## config.mk

```make
export PLATFORM = ihp-sg13g2
export DESIGN_NAME = apb_transfer_sequencer_flat
export DESIGN_NICKNAME = d
export VERILOG_FILES = /design/src/rtl/apb_transfer_sequencer_if.sv /design/src/rtl/apb_transfer_sequencer.sv /design/src/flat_wrapper.sv
export SDC_FILE = /design/constraint.sdc
export NUM_CORES = 1
export LEC_CHECK = 0
export BUFFER_PORTS_ARGS = -buffer_cell sg13g2_buf_2
export CAP_MARGIN = 20
export CORE_MARGIN = 24
export CORE_UTILIZATION = 37
export DETAILED_ROUTE_END_ITERATION = 7
export MAX_ROUTING_LAYER = Metal4
export PLACE_DENSITY = 0.61
export SLEW_MARGIN = 25
export SYNTH_ARGS = -nofsm -noshare
export SYNTH_HDL_FRONTEND = slang
export SYNTH_SLANG_ARGS = --single-unit
```

## constraint.sdc

```tcl
create_clock -name PCLK -period 1.2 [get_ports PCLK]
set_clock_uncertainty 0.15 [all_clocks]
set_input_delay 0.24 -clock PCLK [delete_from_list [all_inputs] [get_ports PCLK]]
set_output_delay 0.24 -clock PCLK [all_outputs]
set_load 0.005 [all_outputs]
```

## src/rtl/apb_transfer_sequencer_if.sv

```systemverilog
// Bundle of the request/response handshake and APB bus signals for apb_transfer_sequencer.
// master = sequencer view, slave = environment (front end + APB slaves) view.
interface apb_transfer_sequencer_if #(
   parameter int unsigned c_apb_num_slaves = 1
);
   logic                            req_valid;
   logic                            req_ready;
   logic                            req_write;
   logic [31:0]                     req_addr;
   logic [31:0]                     req_wdata;
   logic [3:0]                      req_wstrb;

   logic                            rsp_valid;
   logic                            rsp_ready;
   logic [31:0]                     rsp_rdata;
   logic [1:0]                      rsp_resp;

   logic [31:0]                     PADDR;
   logic                            PWRITE;
   logic [31:0]                     PWDATA;
   logic [3:0]                      PSTRB;
   logic [c_apb_num_slaves-1:0]     PSEL;
   logic                            PENABLE;
   logic [32*c_apb_num_slaves-1:0]  PRDATA;
   logic [c_apb_num_slaves-1:0]     PREADY;
   logic [c_apb_num_slaves-1:0]     PSLVERR;

   modport master (
      input  req_valid, req_write, req_addr, req_wdata, req_wstrb, rsp_ready,
      input  PRDATA, PREADY, PSLVERR,
      output req_ready, rsp_valid, rsp_rdata, rsp_resp,
      output PADDR, PWRITE, PWDATA, PSTRB, PSEL, PENABLE
   );

   modport slave (
      output req_valid, req_write, req_addr, req_wdata, req_wstrb, rsp_ready,
      output PRDATA, PREADY, PSLVERR,
      input  req_ready, rsp_valid, rsp_rdata, rsp_resp,
      input  PADDR, PWRITE, PWDATA, PSTRB, PSEL, PENABLE
   );
endinterface

```

## src/rtl/apb_transfer_sequencer.sv

```systemverilog
// Single-outstanding APB master: decodes a request to one slave, runs Setup/Access, returns rsp.
// Optional Access-phase timeout enabled by defining APB_TIMEOUT_EN.
module apb_transfer_sequencer #(
   parameter int unsigned                    c_apb_num_slaves = 1,
   parameter logic [32*c_apb_num_slaves-1:0] memory_regions1  = '0,
   parameter logic [32*c_apb_num_slaves-1:0] memory_regions2  = (32*c_apb_num_slaves)'(64),
   parameter int unsigned                    c_timeout_cycles = 16
) (
   input logic                   PCLK,
   input logic                   PRESETn,
   apb_transfer_sequencer_if.master bus
);

   localparam int unsigned SW = (c_apb_num_slaves > 1) ? $clog2(c_apb_num_slaves) : 1;

   localparam logic [1:0] RespOkay   = 2'b00;
   localparam logic [1:0] RespSlvErr = 2'b10;
   localparam logic [1:0] RespDecErr = 2'b11;

   if (c_apb_num_slaves < 1 || c_apb_num_slaves > 16 || c_timeout_cycles < 1) begin : g_bad_cfg
      $error("apb_transfer_sequencer: unsupported parameter combination");
   end

   typedef enum logic [1:0] {StIdle, StSetup, StAccess, StResp} state_e;

   state_e                      state_q, state_d;
   logic [SW-1:0]               sel_q, sel_nxt, dec_idx;
   logic                        dec_hit;
   logic                        req_ready;
   logic                        req_hs;
   logic                        sel_pready, sel_pslverr;
   logic [31:0]                 sel_prdata;
   logic                        tmo_expire;

   logic [31:0]                 paddr_q, paddr_d;
   logic                        pwrite_q, pwrite_d;
   logic [31:0]                 pwdata_q, pwdata_d;
   logic [3:0]                  pstrb_q, pstrb_d;
   logic [c_apb_num_slaves-1:0] psel_q, psel_d;
   logic                        penable_q, penable_d;
   logic                        rsp_valid_q, rsp_valid_d;
   logic [31:0]                 rsp_rdata_q, rsp_rdata_d;
   logic [1:0]                  rsp_resp_q, rsp_resp_d;

   assign req_ready = PRESETn && (state_q == StIdle);
   assign req_hs    = bus.req_valid && req_ready;

   // Lowest matching index wins so overlapping regions still give a one-hot select.
   always_comb begin
      dec_hit = 1'b0;
      dec_idx = '0;
      for (int i = 0; i < int'(c_apb_num_slaves); i++) begin
         if (!dec_hit && bus.req_addr >= memory_regions1[32*i +: 32]
                      && bus.req_addr <= memory_regions2[32*i +: 32]) begin
            dec_hit = 1'b1;
            dec_idx = SW'(i);
         end
      end
   end

   // Only the selected slave's PREADY/PSLVERR/PRDATA are ever looked at.
   always_comb begin
      sel_pready  = 1'b0;
      sel_pslverr = 1'b0;
      sel_prdata  = '0;
      for (int i = 0; i < int'(c_apb_num_slaves); i++) begin
         if (sel_q == SW'(i)) begin
            sel_pready  = bus.PREADY[i];
            sel_pslverr = bus.PSLVERR[i];
            sel_prdata  = bus.PRDATA[32*i +: 32];
         end
      end
   end

`ifdef APB_TIMEOUT_EN
   localparam int unsigned TW = $clog2(c_timeout_cycles + 1);

   logic [TW-1:0] tmo_q, tmo_d;

   always_comb begin
      tmo_d = tmo_q;
      if (state_q == StSetup) begin
         tmo_d = '0;
      end else if (state_q == StAccess && !sel_pready) begin
         tmo_d = tmo_q + 1'b1;
      end
   end

   // Expires on the not-ready Access cycle that brings the count to the limit.
   assign tmo_expire = (state_q == StAccess) && !sel_pready &&
                       (tmo_q == TW'(c_timeout_cycles - 1));

   always_ff @(posedge PCLK) begin
      if (!PRESETn) begin
         tmo_q <= '0;
      end else begin
         tmo_q <= tmo_d;
      end
   end
`else
   assign tmo_expire = 1'b0;
`endif

   always_comb begin
      state_d = state_q;
      unique case (state_q)
         StIdle:   if (req_hs) state_d = dec_hit ? StSetup : StResp;
         StSetup:  state_d = StAccess;
         StAccess: if (sel_pready || tmo_expire) state_d = StResp;
         StResp:   if (bus.rsp_ready) state_d = StIdle;
         default:  state_d = StIdle;
      endcase
   end

   always_comb begin
      sel_nxt     = (state_q == StIdle) ? dec_idx : sel_q;
      paddr_d     = paddr_q;
      pwrite_d    = pwrite_q;
      pwdata_d    = pwdata_q;
      pstrb_d     = pstrb_q;
      rsp_rdata_d = rsp_rdata_q;
      rsp_resp_d  = rsp_resp_q;

      if (req_hs) begin
         paddr_d  = bus.req_addr;
         pwrite_d = bus.req_write;
         pwdata_d = bus.req_wdata;
         pstrb_d  = bus.req_write ? bus.req_wstrb : 4'h0;
         if (!dec_hit) begin
            rsp_rdata_d = '0;
            rsp_resp_d  = RespDecErr;
         end
      end

      if (state_q == StAccess && state_d == StResp) begin
         if (sel_pready) begin
            rsp_resp_d  = sel_pslverr ? RespSlvErr : RespOkay;
            rsp_rdata_d = (pwrite_q || sel_pslverr) ? 32'h0 : sel_prdata;
         end else begin
            rsp_resp_d  = RespSlvErr;
            rsp_rdata_d = '0;
         end
      end

      for (int i = 0; i < int'(c_apb_num_slaves); i++) begin
         psel_d[i] = (state_d == StSetup || state_d == StAccess) && (sel_nxt == SW'(i));
      end
      penable_d   = (state_d == StAccess);
      rsp_valid_d = (state_d == StResp);
   end

   always_ff @(posedge PCLK) begin
      if (!PRESETn) begin
         state_q     <= StIdle;
         sel_q       <= '0;
         paddr_q     <= '0;
         pwrite_q    <= 1'b0;
         pwdata_q    <= '0;
         pstrb_q     <= '0;
         psel_q      <= '0;
         penable_q   <= 1'b0;
         rsp_valid_q <= 1'b0;
         rsp_rdata_q <= '0;
         rsp_resp_q  <= RespOkay;
      end else begin
         state_q     <= state_d;
         sel_q       <= sel_nxt;
         paddr_q     <= paddr_d;
         pwrite_q    <= pwrite_d;
         pwdata_q    <= pwdata_d;
         pstrb_q     <= pstrb_d;
         psel_q      <= psel_d;
         penable_q   <= penable_d;
         rsp_valid_q <= rsp_valid_d;
         rsp_rdata_q <= rsp_rdata_d;
         rsp_resp_q  <= rsp_resp_d;
      end
   end

   assign bus.req_ready = req_ready;
   assign bus.rsp_valid = rsp_valid_q;
   assign bus.rsp_rdata = rsp_rdata_q;
   assign bus.rsp_resp  = rsp_resp_q;
   assign bus.PADDR     = paddr_q;
   assign bus.PWRITE    = pwrite_q;
   assign bus.PWDATA    = pwdata_q;
   assign bus.PSTRB     = pstrb_q;
   assign bus.PSEL      = psel_q;
   assign bus.PENABLE   = penable_q;

endmodule

```

## src/flat_wrapper.sv

```systemverilog
// flat-port wrapper written by rule: the top's interface ports become plain ports
module apb_transfer_sequencer_flat 
#(
   parameter int unsigned                    c_apb_num_slaves = 1,
   parameter logic [32*c_apb_num_slaves-1:0] memory_regions1  = '0,
   parameter logic [32*c_apb_num_slaves-1:0] memory_regions2  = (32*c_apb_num_slaves)'(64),
   parameter int unsigned                    c_timeout_cycles = 16
)
  (PCLK, PRESETn, bus_req_valid, bus_req_write, bus_req_addr, bus_req_wdata, bus_req_wstrb, bus_rsp_ready, bus_PRDATA, bus_PREADY, bus_PSLVERR, bus_req_ready, bus_rsp_valid, bus_rsp_rdata, bus_rsp_resp, bus_PADDR, bus_PWRITE, bus_PWDATA, bus_PSTRB, bus_PSEL, bus_PENABLE);
  apb_transfer_sequencer_if #(.c_apb_num_slaves(c_apb_num_slaves)) bus_i ();
  input logic PCLK;
  input logic PRESETn;
  input wire logic [$bits(bus_i.req_valid)-1:0] bus_req_valid;
  input wire logic [$bits(bus_i.req_write)-1:0] bus_req_write;
  input wire logic [$bits(bus_i.req_addr)-1:0] bus_req_addr;
  input wire logic [$bits(bus_i.req_wdata)-1:0] bus_req_wdata;
  input wire logic [$bits(bus_i.req_wstrb)-1:0] bus_req_wstrb;
  input wire logic [$bits(bus_i.rsp_ready)-1:0] bus_rsp_ready;
  input wire logic [$bits(bus_i.PRDATA)-1:0] bus_PRDATA;
  input wire logic [$bits(bus_i.PREADY)-1:0] bus_PREADY;
  input wire logic [$bits(bus_i.PSLVERR)-1:0] bus_PSLVERR;
  output wire logic [$bits(bus_i.req_ready)-1:0] bus_req_ready;
  output wire logic [$bits(bus_i.rsp_valid)-1:0] bus_rsp_valid;
  output wire logic [$bits(bus_i.rsp_rdata)-1:0] bus_rsp_rdata;
  output wire logic [$bits(bus_i.rsp_resp)-1:0] bus_rsp_resp;
  output wire logic [$bits(bus_i.PADDR)-1:0] bus_PADDR;
  output wire logic [$bits(bus_i.PWRITE)-1:0] bus_PWRITE;
  output wire logic [$bits(bus_i.PWDATA)-1:0] bus_PWDATA;
  output wire logic [$bits(bus_i.PSTRB)-1:0] bus_PSTRB;
  output wire logic [$bits(bus_i.PSEL)-1:0] bus_PSEL;
  output wire logic [$bits(bus_i.PENABLE)-1:0] bus_PENABLE;
  assign bus_i.req_valid = bus_req_valid;
  assign bus_i.req_write = bus_req_write;
  assign bus_i.req_addr = bus_req_addr;
  assign bus_i.req_wdata = bus_req_wdata;
  assign bus_i.req_wstrb = bus_req_wstrb;
  assign bus_i.rsp_ready = bus_rsp_ready;
  assign bus_i.PRDATA = bus_PRDATA;
  assign bus_i.PREADY = bus_PREADY;
  assign bus_i.PSLVERR = bus_PSLVERR;
  assign bus_req_ready = bus_i.req_ready;
  assign bus_rsp_valid = bus_i.rsp_valid;
  assign bus_rsp_rdata = bus_i.rsp_rdata;
  assign bus_rsp_resp = bus_i.rsp_resp;
  assign bus_PADDR = bus_i.PADDR;
  assign bus_PWRITE = bus_i.PWRITE;
  assign bus_PWDATA = bus_i.PWDATA;
  assign bus_PSTRB = bus_i.PSTRB;
  assign bus_PSEL = bus_i.PSEL;
  assign bus_PENABLE = bus_i.PENABLE;
  apb_transfer_sequencer #(.c_apb_num_slaves(c_apb_num_slaves), .memory_regions1(memory_regions1), .memory_regions2(memory_regions2), .c_timeout_cycles(c_timeout_cycles)) u_core (.PCLK(PCLK), .PRESETn(PRESETn), .bus(bus_i));
endmodule
```

==> results of run 1 <==
## worst min path at each step
stage                                            from  depth (start not counted)  slack [ps]                                    end
floorplan            u_core.bus.PADDR[0]$_SDFFE_PN0P_                          2         120       u_core.bus.PADDR[0]$_SDFFE_PN0P_
global placement    u_core.bus.PWDATA[5]$_SDFFE_PN0P_                          2         130      u_core.bus.PWDATA[5]$_SDFFE_PN0P_
detailed placement  u_core.bus.PADDR[15]$_SDFFE_PN0P_                          2         130      u_core.bus.PADDR[15]$_SDFFE_PN0P_
CTS                                    bus_PRDATA[22]                          3           2  u_core.bus.rsp_rdata[22]$_SDFFE_PN0P_
global route                           bus_PRDATA[21]                          3           2  u_core.bus.rsp_rdata[21]$_SDFFE_PN0P_
finish                                  bus_PRDATA[9]                          3          20   u_core.bus.rsp_rdata[9]$_SDFFE_PN0P_
## repair_timing
action	in CTS	in global routing
setup buffers	4	1
pin swaps	10	69
endpoints found under the setup margin	14	92
gates resized for setup	10	65
hold buffers	45	2
endpoints found under the hold margin	45	2
## cells by family after synthesis
logic type             Yosys count
other                            1
and+or+nand+nor                143
DFF                            109
AOI/OAI and AO/OA              175
buffers and inverters          156
## per-stage QoR
stage / TNS, ps / std cells / setup WS [ps] / cell area, sq um / hold WS, ps
3_3_place_gp: -12750 / 982 / -394 / 13500 / 126
2_1_floorplan: -53.0 / 692 / -4.96 / 10700 / 125
4_1_cts: -59.9 / 1064 / -59.9 / 15100 / 2.47
3_5_place_dp: -11340 / 984 / -353 / 13500 / 129
5_1_grt: -460 / 1067 / -85.9 / 15600 / 2.14
6_report: -24.0 / 1067 / -24.0 / 15600 / 22.2
## cells in the mapped netlist
cell type      instances
dfrbpq_1             109
inv_1                100
nand3_1               71
o21ai_1               67
a21oi_1               43
nand4_1               35
a22oi_1               33
a21oi_2               29
buf_8                 19
buf_2                 17
buf_1                 11
nand2_1                7
nor4_1                 7
and2_1                 5
buf_4                  5
nor2b_1                4
a21o_1                 3
dlygate4sd2_1          3
nor3_1                 3
and3_1                 2
and4_1                 2
nand2b_1               2
nor2_1                 2
inv_4                  1
nand2b_2               1
nor2_2                 1
nor4_2                 1
tiehi                  1
## power breakdown
part | switching, W | internal [W] | total [W]
Combinational | 0.000544 | 0.000625 | 0.00117
Sequential | 0.0000762 | 0.00522 | 0.00530
Clock | 0.00109 | 0.00212 | 0.00320
## registers in the layout (all words and copies together), names as in the netlist
signal                count
u_core.bus.PWRITE         1
u_core.bus.PADDR         32
u_core.sel_q              1
u_core.bus.rsp_rdata     32
u_core.bus.rsp_resp       2
u_core.state_q            2
u_core.bus.rsp_valid      1
u_core.bus.PWDATA        32
u_core.bus.PSTRB          4
u_core.bus.PSEL           1
u_core.bus.PENABLE        1
## cell type report
cell class              instances  area, sq um  area share [%]
flip-flops and latches        109         5340            34.3
repair buffers                398         4670            30.0
inverters                     101          555            3.56
clock buffers                  29          836            5.36
multi-input cells             318         3380            21.7
tie cells                     109          791            5.07
clock inverters                 3         16.3           0.105
## worst min-delay path, delay by kind of cell
kind / cells / cell delay (ps)
buf+inv: 1 / 60
compound gates: 2 / 150
## per-layer routing
metal   global-route usage [%]  share of wire (%)
Metal4                       0               0.97
Metal2                    19.4                 54
Metal3                    13.0                 45
Metal5                       -                  0
==> results.toml, run 1 <==
[critical_path]
crit_path_end_kind = "primary output"
cp.depth = 4
r2r_start = "u_core.state_q[1]$_SDFF_PN0_"
path_cells = "nor2_2 > buf_2 > and2_1 > buf_2"
r2r_setup_slack_ps = 20
reg2reg_depth = 8
slowest_stage = "dfrbpq_2"
cp_data_arrival_time_ps = 830
critPathKind = "reg2out"
critPathBufInv = 2
worstReg2RegEnd = "u_core.bus.rsp_rdata[15]$_SDFFE_PN0P_"
cp.required_ps = 810
crit_path_end = "bus_req_ready"
crit_family = "flip-flops"
cp-startpoint = "u_core.state_q[0]$_SDFF_PN0_"
path_common_cell = "buf_2"
worstPathMaxFanout = 2
cp-start-kind = "flop"
cpPeakStageDelay_ps = 190

[power]
p_leak_nw = 772
powerDensity_mw_per_mm2 = 620
finalPower_w = 0.00967
peakVddDrop_uv = 18300

[final_layout]
fin_nets = 1161
area_delta_synth_final_pct = 57.4
mostFrequentLayoutCell = "buf_2"
drive_gt1_share_pct = 35.1
nFillCells = 1388
antenna_cells = 0
final_cell_mix = "232 x buf_2, 109 x tiehi, 107 x dfrbpq_1"
fin_util_pct = 60.2

[detailed_routing]
dr_wl_metal4_microns = 263
via_per_inst = 5.03
num_vias = 5365
post_drt_wl_per_cell_microns = 25.5
firstDrtPassIters = 4
drc = 0
wl_metal2_microns = 14600
ant_nets = 0
route.metal3.wl_microns = 12300
drt_iter0_drc = 268
drt_wl_total_microns = 27200

[timing]
fmax_mhz = 817
tightest_slew_ps = 211
fin_crit_sh_pct = 102
hold_viol_final = 0
setup_viol = 1
rsz0062_at_grt = "yes"
timing.slew.headroom_pct = 91.6
setup_ws_ps = -24.0
timing.final.max_slew_violations = 0
min_period_ps = 1220
drv_fanout = 1

[floorplanning]
die_h_microns = 212
ioPinCount = 214
tapCellCount = 0
start_util_pct = 38.3
dieWidth_microns = 212
die_area_sq_mm = 0.0448
fp-row-count = 42
core-area_sq_mm = 0.0259

[outcome]
failed_checks = "max-fanout violations, negative setup slack"
outcome = "complete, but fails checks"

[synth]
syn_avg_cell_area_sq_um = 17.0
seq_area_frac_synth_pct = 53.9
ys_ff_latch = 109
synth_cells = 584
synthSimpleGateAreaFrac_pct = 14.1
yosys.area_share.xor_xnor_pct = 0
synth_comb_area_leader = "compound AO/OA/AOI/OAI gates"
syn_area_sq_mm = 0.00991
yosysTopAreaCell = "dfrbpq_1"
synth_top_cell_area_share_pct = 53.9
ys_top_cells_by_area = "dfrbpq_1 54%, nand3_1 6.5%, o21ai_1 6.1%"
yosys_warnings = 1
synth_cell_types = 28
synth-compound-area-share_pct = 18.3
synth_mux_area_share_pct = 0

[grt]
grt_max_degree = 17
grt_pass1_wl_microns = 40200
grt_pass1_vias = 5763
antenna_found_initial = 0
grtUsageTotal_pct = 11.0
grt-ovfl-total = 0

[clock_tree]
cts_buffer_depth = 2
ctsRootBufferMaster = "buf_8"
clk_pin_slew_ps = 30
tritoncts = "built"
clock-sinks = 109
cts_htree_levels = 4
clk-insertion-delay-late_ps = 300
cts_buffers = 17

[placement]
numPortBuffers = 213
hpwlAfterDp_microns = 21100
place_congestion = 0.704

[min_path]
hp-class = "in2reg"

[run]
drv_cap = 0
Note: power is estimated with default switching activity, not from simulation.
==> inputs of run 2 (changes only) <==
--- a/config.mk
+++ b/config.mk
@@ -11,7 +11,7 @@
 export CORE_UTILIZATION = 37
 export DETAILED_ROUTE_END_ITERATION = 7
 export MAX_ROUTING_LAYER = Metal4
-export PLACE_DENSITY = 0.61
+export PLACE_DENSITY = 0.64
 export SLEW_MARGIN = 25
 export SYNTH_ARGS = -nofsm -noshare
 export SYNTH_HDL_FRONTEND = slang
==> constraint.sdc (replaced) <==
create_clock -name PCLK -period 1.03 [get_ports PCLK]
set_clock_uncertainty 0.15 [all_clocks]
set_input_delay 0.206 -clock PCLK [delete_from_list [all_inputs] [get_ports PCLK]]
set_output_delay 0.206 -clock PCLK [all_outputs]
set_load 0.005 [all_outputs]
==> run 2 against run 1 <==
- the flow still finishes with violations (max-fanout violations, negative setup slack)
- register-to-register slack got worse by 200 ps
- largest cell class is now non-clock buffers
- combinational power is 57% higher
- first-iteration DRC count rose by 17%
- flip-flop and latch count did not move
- highest routed layer unchanged
- non-clock buffer count rose by 74
==> results.toml, run 2 (synthesized netlist as in run 1, its figures left out) <==
[floorplanning]
start_util_pct = 38.3
fp-row-count = 42
die_h_microns = 212
core-area_sq_mm = 0.0259
tapCellCount = 0
dieWidth_microns = 212
ioPinCount = 214
die_area_sq_mm = 0.0448

[grt]
grt_max_degree = 17
grt_pass1_wl_microns = 43700
grt-ovfl-total = 0
grtUsageTotal_pct = 11.9
antenna_found_initial = 0
grt_pass1_vias = 6190

[critical_path]
cp-start-kind = "flop"
critPathBufInv = 3
cp.required_ps = 1060
crit_path_end_kind = "flop"
worstPathMaxFanout = 7
critPathKind = "reg2reg"
r2r_start = "u_core.state_q[1]$_SDFF_PN0_"
reg2reg_depth = 7
worstReg2RegEnd = "u_core.bus.rsp_rdata[21]$_SDFFE_PN0P_"
path_cells = "buf_1 > nor2b_2 > buf_8 > buf_16 > a21oi_1 > nand4_1 > a21oi_2"
slowest_stage = "dfrbpq_2"
crit_family = "simple AND/OR/NAND/NOR gates"
r2r_setup_slack_ps = -180
cpPeakStageDelay_ps = 190
cp_data_arrival_time_ps = 1240

[detailed_routing]
firstDrtPassIters = 5
ant_nets = 0
post_drt_wl_per_cell_microns = 26.6
drt_wl_total_microns = 30300
drc = 0
num_vias = 5933
via_per_inst = 5.20
drt_iter0_drc = 314

[final_layout]
antenna_cells = 0
drive_gt1_share_pct = 34.8
fin_nets = 1235
area_delta_synth_final_pct = 77.8
mostFrequentLayoutCell = "buf_2"
fin_util_pct = 68.0
final_cell_mix = "236 x buf_2, 109 x tiehi, 106 x dfrbpq_1"
final_area_sq_mm = 0.0176

[timing]
timing.slew.headroom_pct = 92.3
min_period_ps = 1210
tightest_slew_ps = 194
rsz0062_at_grt = "yes"
hold_viol_final = 0
setup_viol = 106
fin_crit_sh_pct = 117
tns_ps = -7090
drv_fanout = 1
timing.final.max_slew_violations = 0
setup_ws_ps = -179
fmax_mhz = 827

[clock_tree]
ctsRootBufferMaster = "buf_8"
clk-insertion-delay-late_ps = 300
cts_buffers = 17
clk_pin_slew_ps = 30
cts_buffer_depth = 2
cts_htree_levels = 4
clock-sinks = 109
tritoncts = "built"

[run]
drv_cap = 0

[power]
powerDensity_mw_per_mm2 = 669
p_leak_nw = 708
peakVddDrop_uv = 11500

[placement]
hpwlAfterDp_microns = 21200
place_congestion = 0.730
numPortBuffers = 213
place_area_sq_mm = 0.0136

[outcome]
outcome = "complete, but fails checks"
failed_checks = "max-fanout violations, negative setup slack"

[min_path]
hold_end = "u_core.bus.PADDR[13]$_SDFFE_PN0P_"
whs_path_depth = 4
min_from = "bus_req_addr[13]"
hp-class = "in2reg"
-- run 2: layout make-up --
cell class | instances | area (sq um)
flip-flops and latches | 109 | 5350
fillers | 1171 | 8290
tie cells | 109 | 791
multi-input cells | 318 | 3410
clock buffers | 29 | 836
clock inverters | 3 | 16.3
inverters | 101 | 555
repair buffers | 472 | 6670
-- run 2: metrics by stage --
step           instances  setup slack, ps  total power, W  hold slack [ps]
6_report            1141             -179          0.0118             22.3
5_1_grt             1141             -249          0.0122             6.98
4_1_cts             1136             -182          0.0117             3.30
3_5_place_dp         992             -456         0.00736              129
3_3_place_gp         992             -468         0.00735              125
2_1_floorplan        692             -160         0.00676              124
-- run 2: layer usage --
| layer | GRT usage, % | up-vias | wire, microns |
|---|---|---|---|
| Metal1 | - | 3099 | - |
| Metal2 | 20.7 | 2681 | 16000 |
| Metal3 | 14.2 | 153 | 13400 |
| Metal4 | 0.117 | 0 | 949 |
| Metal5 | - | - | 0 |
-- run 2: how the worst max path moves through the flow --
stage / slack, ps / from / cells after the start / to
final: -180 / u_core.state_q[1]$_SDFF_PN0_ / 7 / u_core.bus.rsp_rdata[21]$_SDFFE_PN0P_
after global routing: -250 / u_core.state_q[1]$_SDFF_PN0_ / 7 / u_core.bus.rsp_rdata[21]$_SDFFE_PN0P_
after CTS: -180 / u_core.state_q[0]$_SDFF_PN0_ / 4 / bus_req_ready
after detailed placement: -460 / bus_req_addr[19] / 8 / u_core.bus.rsp_rdata[25]$_SDFFE_PN0P_
after global placement: -470 / bus_req_addr[19] / 8 / u_core.bus.PSEL$_SDFF_PN0_
after floorplan: -160 / u_core.state_q[0]$_SDFF_PN0_ / 5 / u_core.bus.rsp_rdata[10]$_SDFFE_PN0P_
-- run 2: worst reg2reg max path, stage delays in order, from the launching register on --
cell and delay (ps):
dfrbpq_2 190, buf_1 70, nor2b_2 90, buf_8 100
buf_16 80, a21oi_1 120, nand4_1 190, a21oi_2 90
-- run 2: power breakdown --
group	internal (W)	total, W	switching [W]
Sequential	0.00608	0.00618	0.0000985
Combinational	0.00111	0.00184	0.000727
Clock	0.00247	0.00376	0.00130
-- run 2: repair_timing --
item,in CTS,in global routing
endpoints found under the setup margin,107,110
hold endpoints to repair,94,1
cloned,0,0
hold buffers,94,1
setup buffers,18,8
resized for setup,98,43
pin swaps,86,61
==> inputs of run 3 (changes only) <==
--- a/config.mk
+++ b/config.mk
@@ -9,6 +9,7 @@
 export CAP_MARGIN = 20
 export CORE_MARGIN = 24
 export CORE_UTILIZATION = 37
+export CTS_BUF_LIST = sg13g2_buf_16
 export DETAILED_ROUTE_END_ITERATION = 7
 export MAX_ROUTING_LAYER = Metal4
 export PLACE_DENSITY = 0.64
==> run 3 against run 2 <==
- fmax increased by 2.6%
- non-clock buffer count decreased by 73
- design area decreased by 7.7%
- combinational power decreased by 15%
- the flow still finishes with violations (max-fanout violations, negative setup slack)
- flip-flop and latch count unchanged
- clock-buffer cell count decreased by 12
- critical path depth decreased by 1
- sequential power about the same
==> results.toml, run 3 (synthesized netlist as in run 1, its figures left out) <==
[final_layout]
area_delta_synth_final_pct = 64.2
final_cell_mix = "236 x buf_2, 115 x inv_1, 109 x tiehi"
antenna_cells = 0
mostFrequentLayoutCell = "buf_2"
fin_cells = 1068
fin_nets = 1162
drive_gt1_share_pct = 35.8

[timing]
tns_ps = -5910
min_period_ps = 1180
tightest_slew_ps = 167
timing.final.max_slew_violations = 0
drv_fanout = 1
timing.slew.headroom_pct = 93.3
fin_crit_sh_pct = 114
setup_viol = 105
setup_ws_ps = -149
rsz0062_at_grt = "yes"
hold_viol_final = 0
fmax_mhz = 848

[floorplanning]
fp-row-count = 42
dieWidth_microns = 212
ioPinCount = 214
die_h_microns = 212
die_area_sq_mm = 0.0448
start_util_pct = 38.3
core-area_sq_mm = 0.0259
tapCellCount = 0

[grt]
grt_max_degree = 17
grtUsageTotal_pct = 11.3
grt_pass1_wl_microns = 41200
grt-ovfl-total = 0
grt_pass1_vias = 5887
antenna_found_initial = 0

[placement]
place_congestion = 0.730
numPortBuffers = 213
dp.cells = 992
hpwlAfterDp_microns = 21200

[critical_path]
reg2reg_depth = 6
r2r_start = "u_core.state_q[1]$_SDFF_PN0_"
worstPathMaxFanout = 8
critPathKind = "reg2reg"
cp-start-kind = "flop"
cp_data_arrival_time_ps = 1120
worstReg2RegEnd = "u_core.bus.rsp_rdata[2]$_SDFFE_PN0P_"
r2r_setup_slack_ps = -150
crit_path_end_kind = "flop"
cp.required_ps = 980

[detailed_routing]
drc = 0
num_vias = 5529
drt_iter0_drc = 252
post_drt_wl_per_cell_microns = 26.2
ant_nets = 0
drt_wl_total_microns = 28000
via_per_inst = 5.18
firstDrtPassIters = 4

[outcome]
failed_checks = "max-fanout violations, negative setup slack"
outcome = "complete, but fails checks"

[min_path]
whs_path_depth = 3
hold_end = "u_core.bus.PWDATA[5]$_SDFFE_PN0P_"
min_from = "bus_req_wdata[5]"
hp-class = "in2reg"

[power]
p_leak_nw = 747
peakVddDrop_uv = 7700
powerDensity_mw_per_mm2 = 704

[clock_tree]
cts_htree_levels = 4
clk_pin_slew_ps = 30
cts_buffer_depth = 2
ctsRootBufferMaster = "buf_16"
tritoncts = "built"
cts_buffers = 17
clock-sinks = 109
clk-insertion-delay-late_ps = 220

[run]
drv_cap = 0
## run 3: cell count changes in the layout (fill, tap and decap cells not counted), sizes merged
cell | before | now
dlygate4sd3 | 95 | 28
buf | 406 | 388
inv | 104 | 116
## run 3: area by class of cell
class / instances / area [sq um]
fillers: 1319 / 9640
repair buffers: 399 / 5370
flip-flops and latches: 109 / 5350
multi-input cells: 318 / 3360
tie cells: 109 / 791
clock buffers: 17 / 771
inverters: 101 / 555
clock inverters: 15 / 81.6
## run 3: timing repair
| action | 4_1_cts | 5_1_grt |
|---|---|---|
| endpoints found under the hold margin | 27 | 1 |
| setup buffers | 12 | 4 |
| setup endpoints to repair | 105 | 109 |
| gates resized for setup | 92 | 18 |
| pin swaps | 102 | 24 |
| hold buffers | 27 | 1 |
| gates cloned | 0 | 0 |
## run 3: metrics by stage
step                      setup slack, ps  area (sq um)  hold slack, ps  power, W  utilization (%)
final                                -149         16300            20.4    0.0115             62.8
after global routing                 -209         16300            7.60    0.0118             62.8
after CTS                            -129         16000          0.0612    0.0115             61.9
after detailed placement             -456         13600             129   0.00736             52.4
after global placement               -468         13600             125   0.00735             52.4
after floorplan                      -160         11000             124   0.00676                -
## run 3: layer usage
| metal | vias up | wire, microns | track usage (%) |
|---|---|---|---|
| Metal1 | 2954 | - | - |
| Metal2 | 2446 | 14200 | 18.9 |
| Metal3 | 129 | 13100 | 14.0 |
| Metal4 | 0 | 711 | 0.0782 |
| Metal5 | - | 0 | - |
## run 3: how the worst max path moves through the flow
stage,from,end,slack [ps]
final,u_core.state_q[1]$_SDFF_PN0_,u_core.bus.rsp_rdata[2]$_SDFFE_PN0P_,-150
after global routing,u_core.sel_q$_SDFF_PN0_,u_core.bus.rsp_rdata[2]$_SDFFE_PN0P_,-210
after CTS,bus_req_addr[18],u_core.bus.rsp_rdata[16]$_SDFFE_PN0P_,-130
after detailed placement,bus_req_addr[19],u_core.bus.rsp_rdata[25]$_SDFFE_PN0P_,-460
after global placement,bus_req_addr[19],u_core.bus.PSEL$_SDFF_PN0_,-470
after floorplan,u_core.state_q[0]$_SDFF_PN0_,u_core.bus.rsp_rdata[10]$_SDFFE_PN0P_,-160
## run 3: power by group
group	total [W]	switching [W]	internal (W)
registers	0.00619	0.0000982	0.00609
logic	0.00156	0.000663	0.000898
clock network	0.00371	0.00129	0.00243
total	0.0115	0.00205	0.00941
## run 3: critical path, stage by stage (launching register included)
cell      delay (ps)
dfrbpq_2         200
nor2b_2          100
buf_8             90
buf_4            100
a21oi_1          140
nand4_1          190
a21oi_2           80
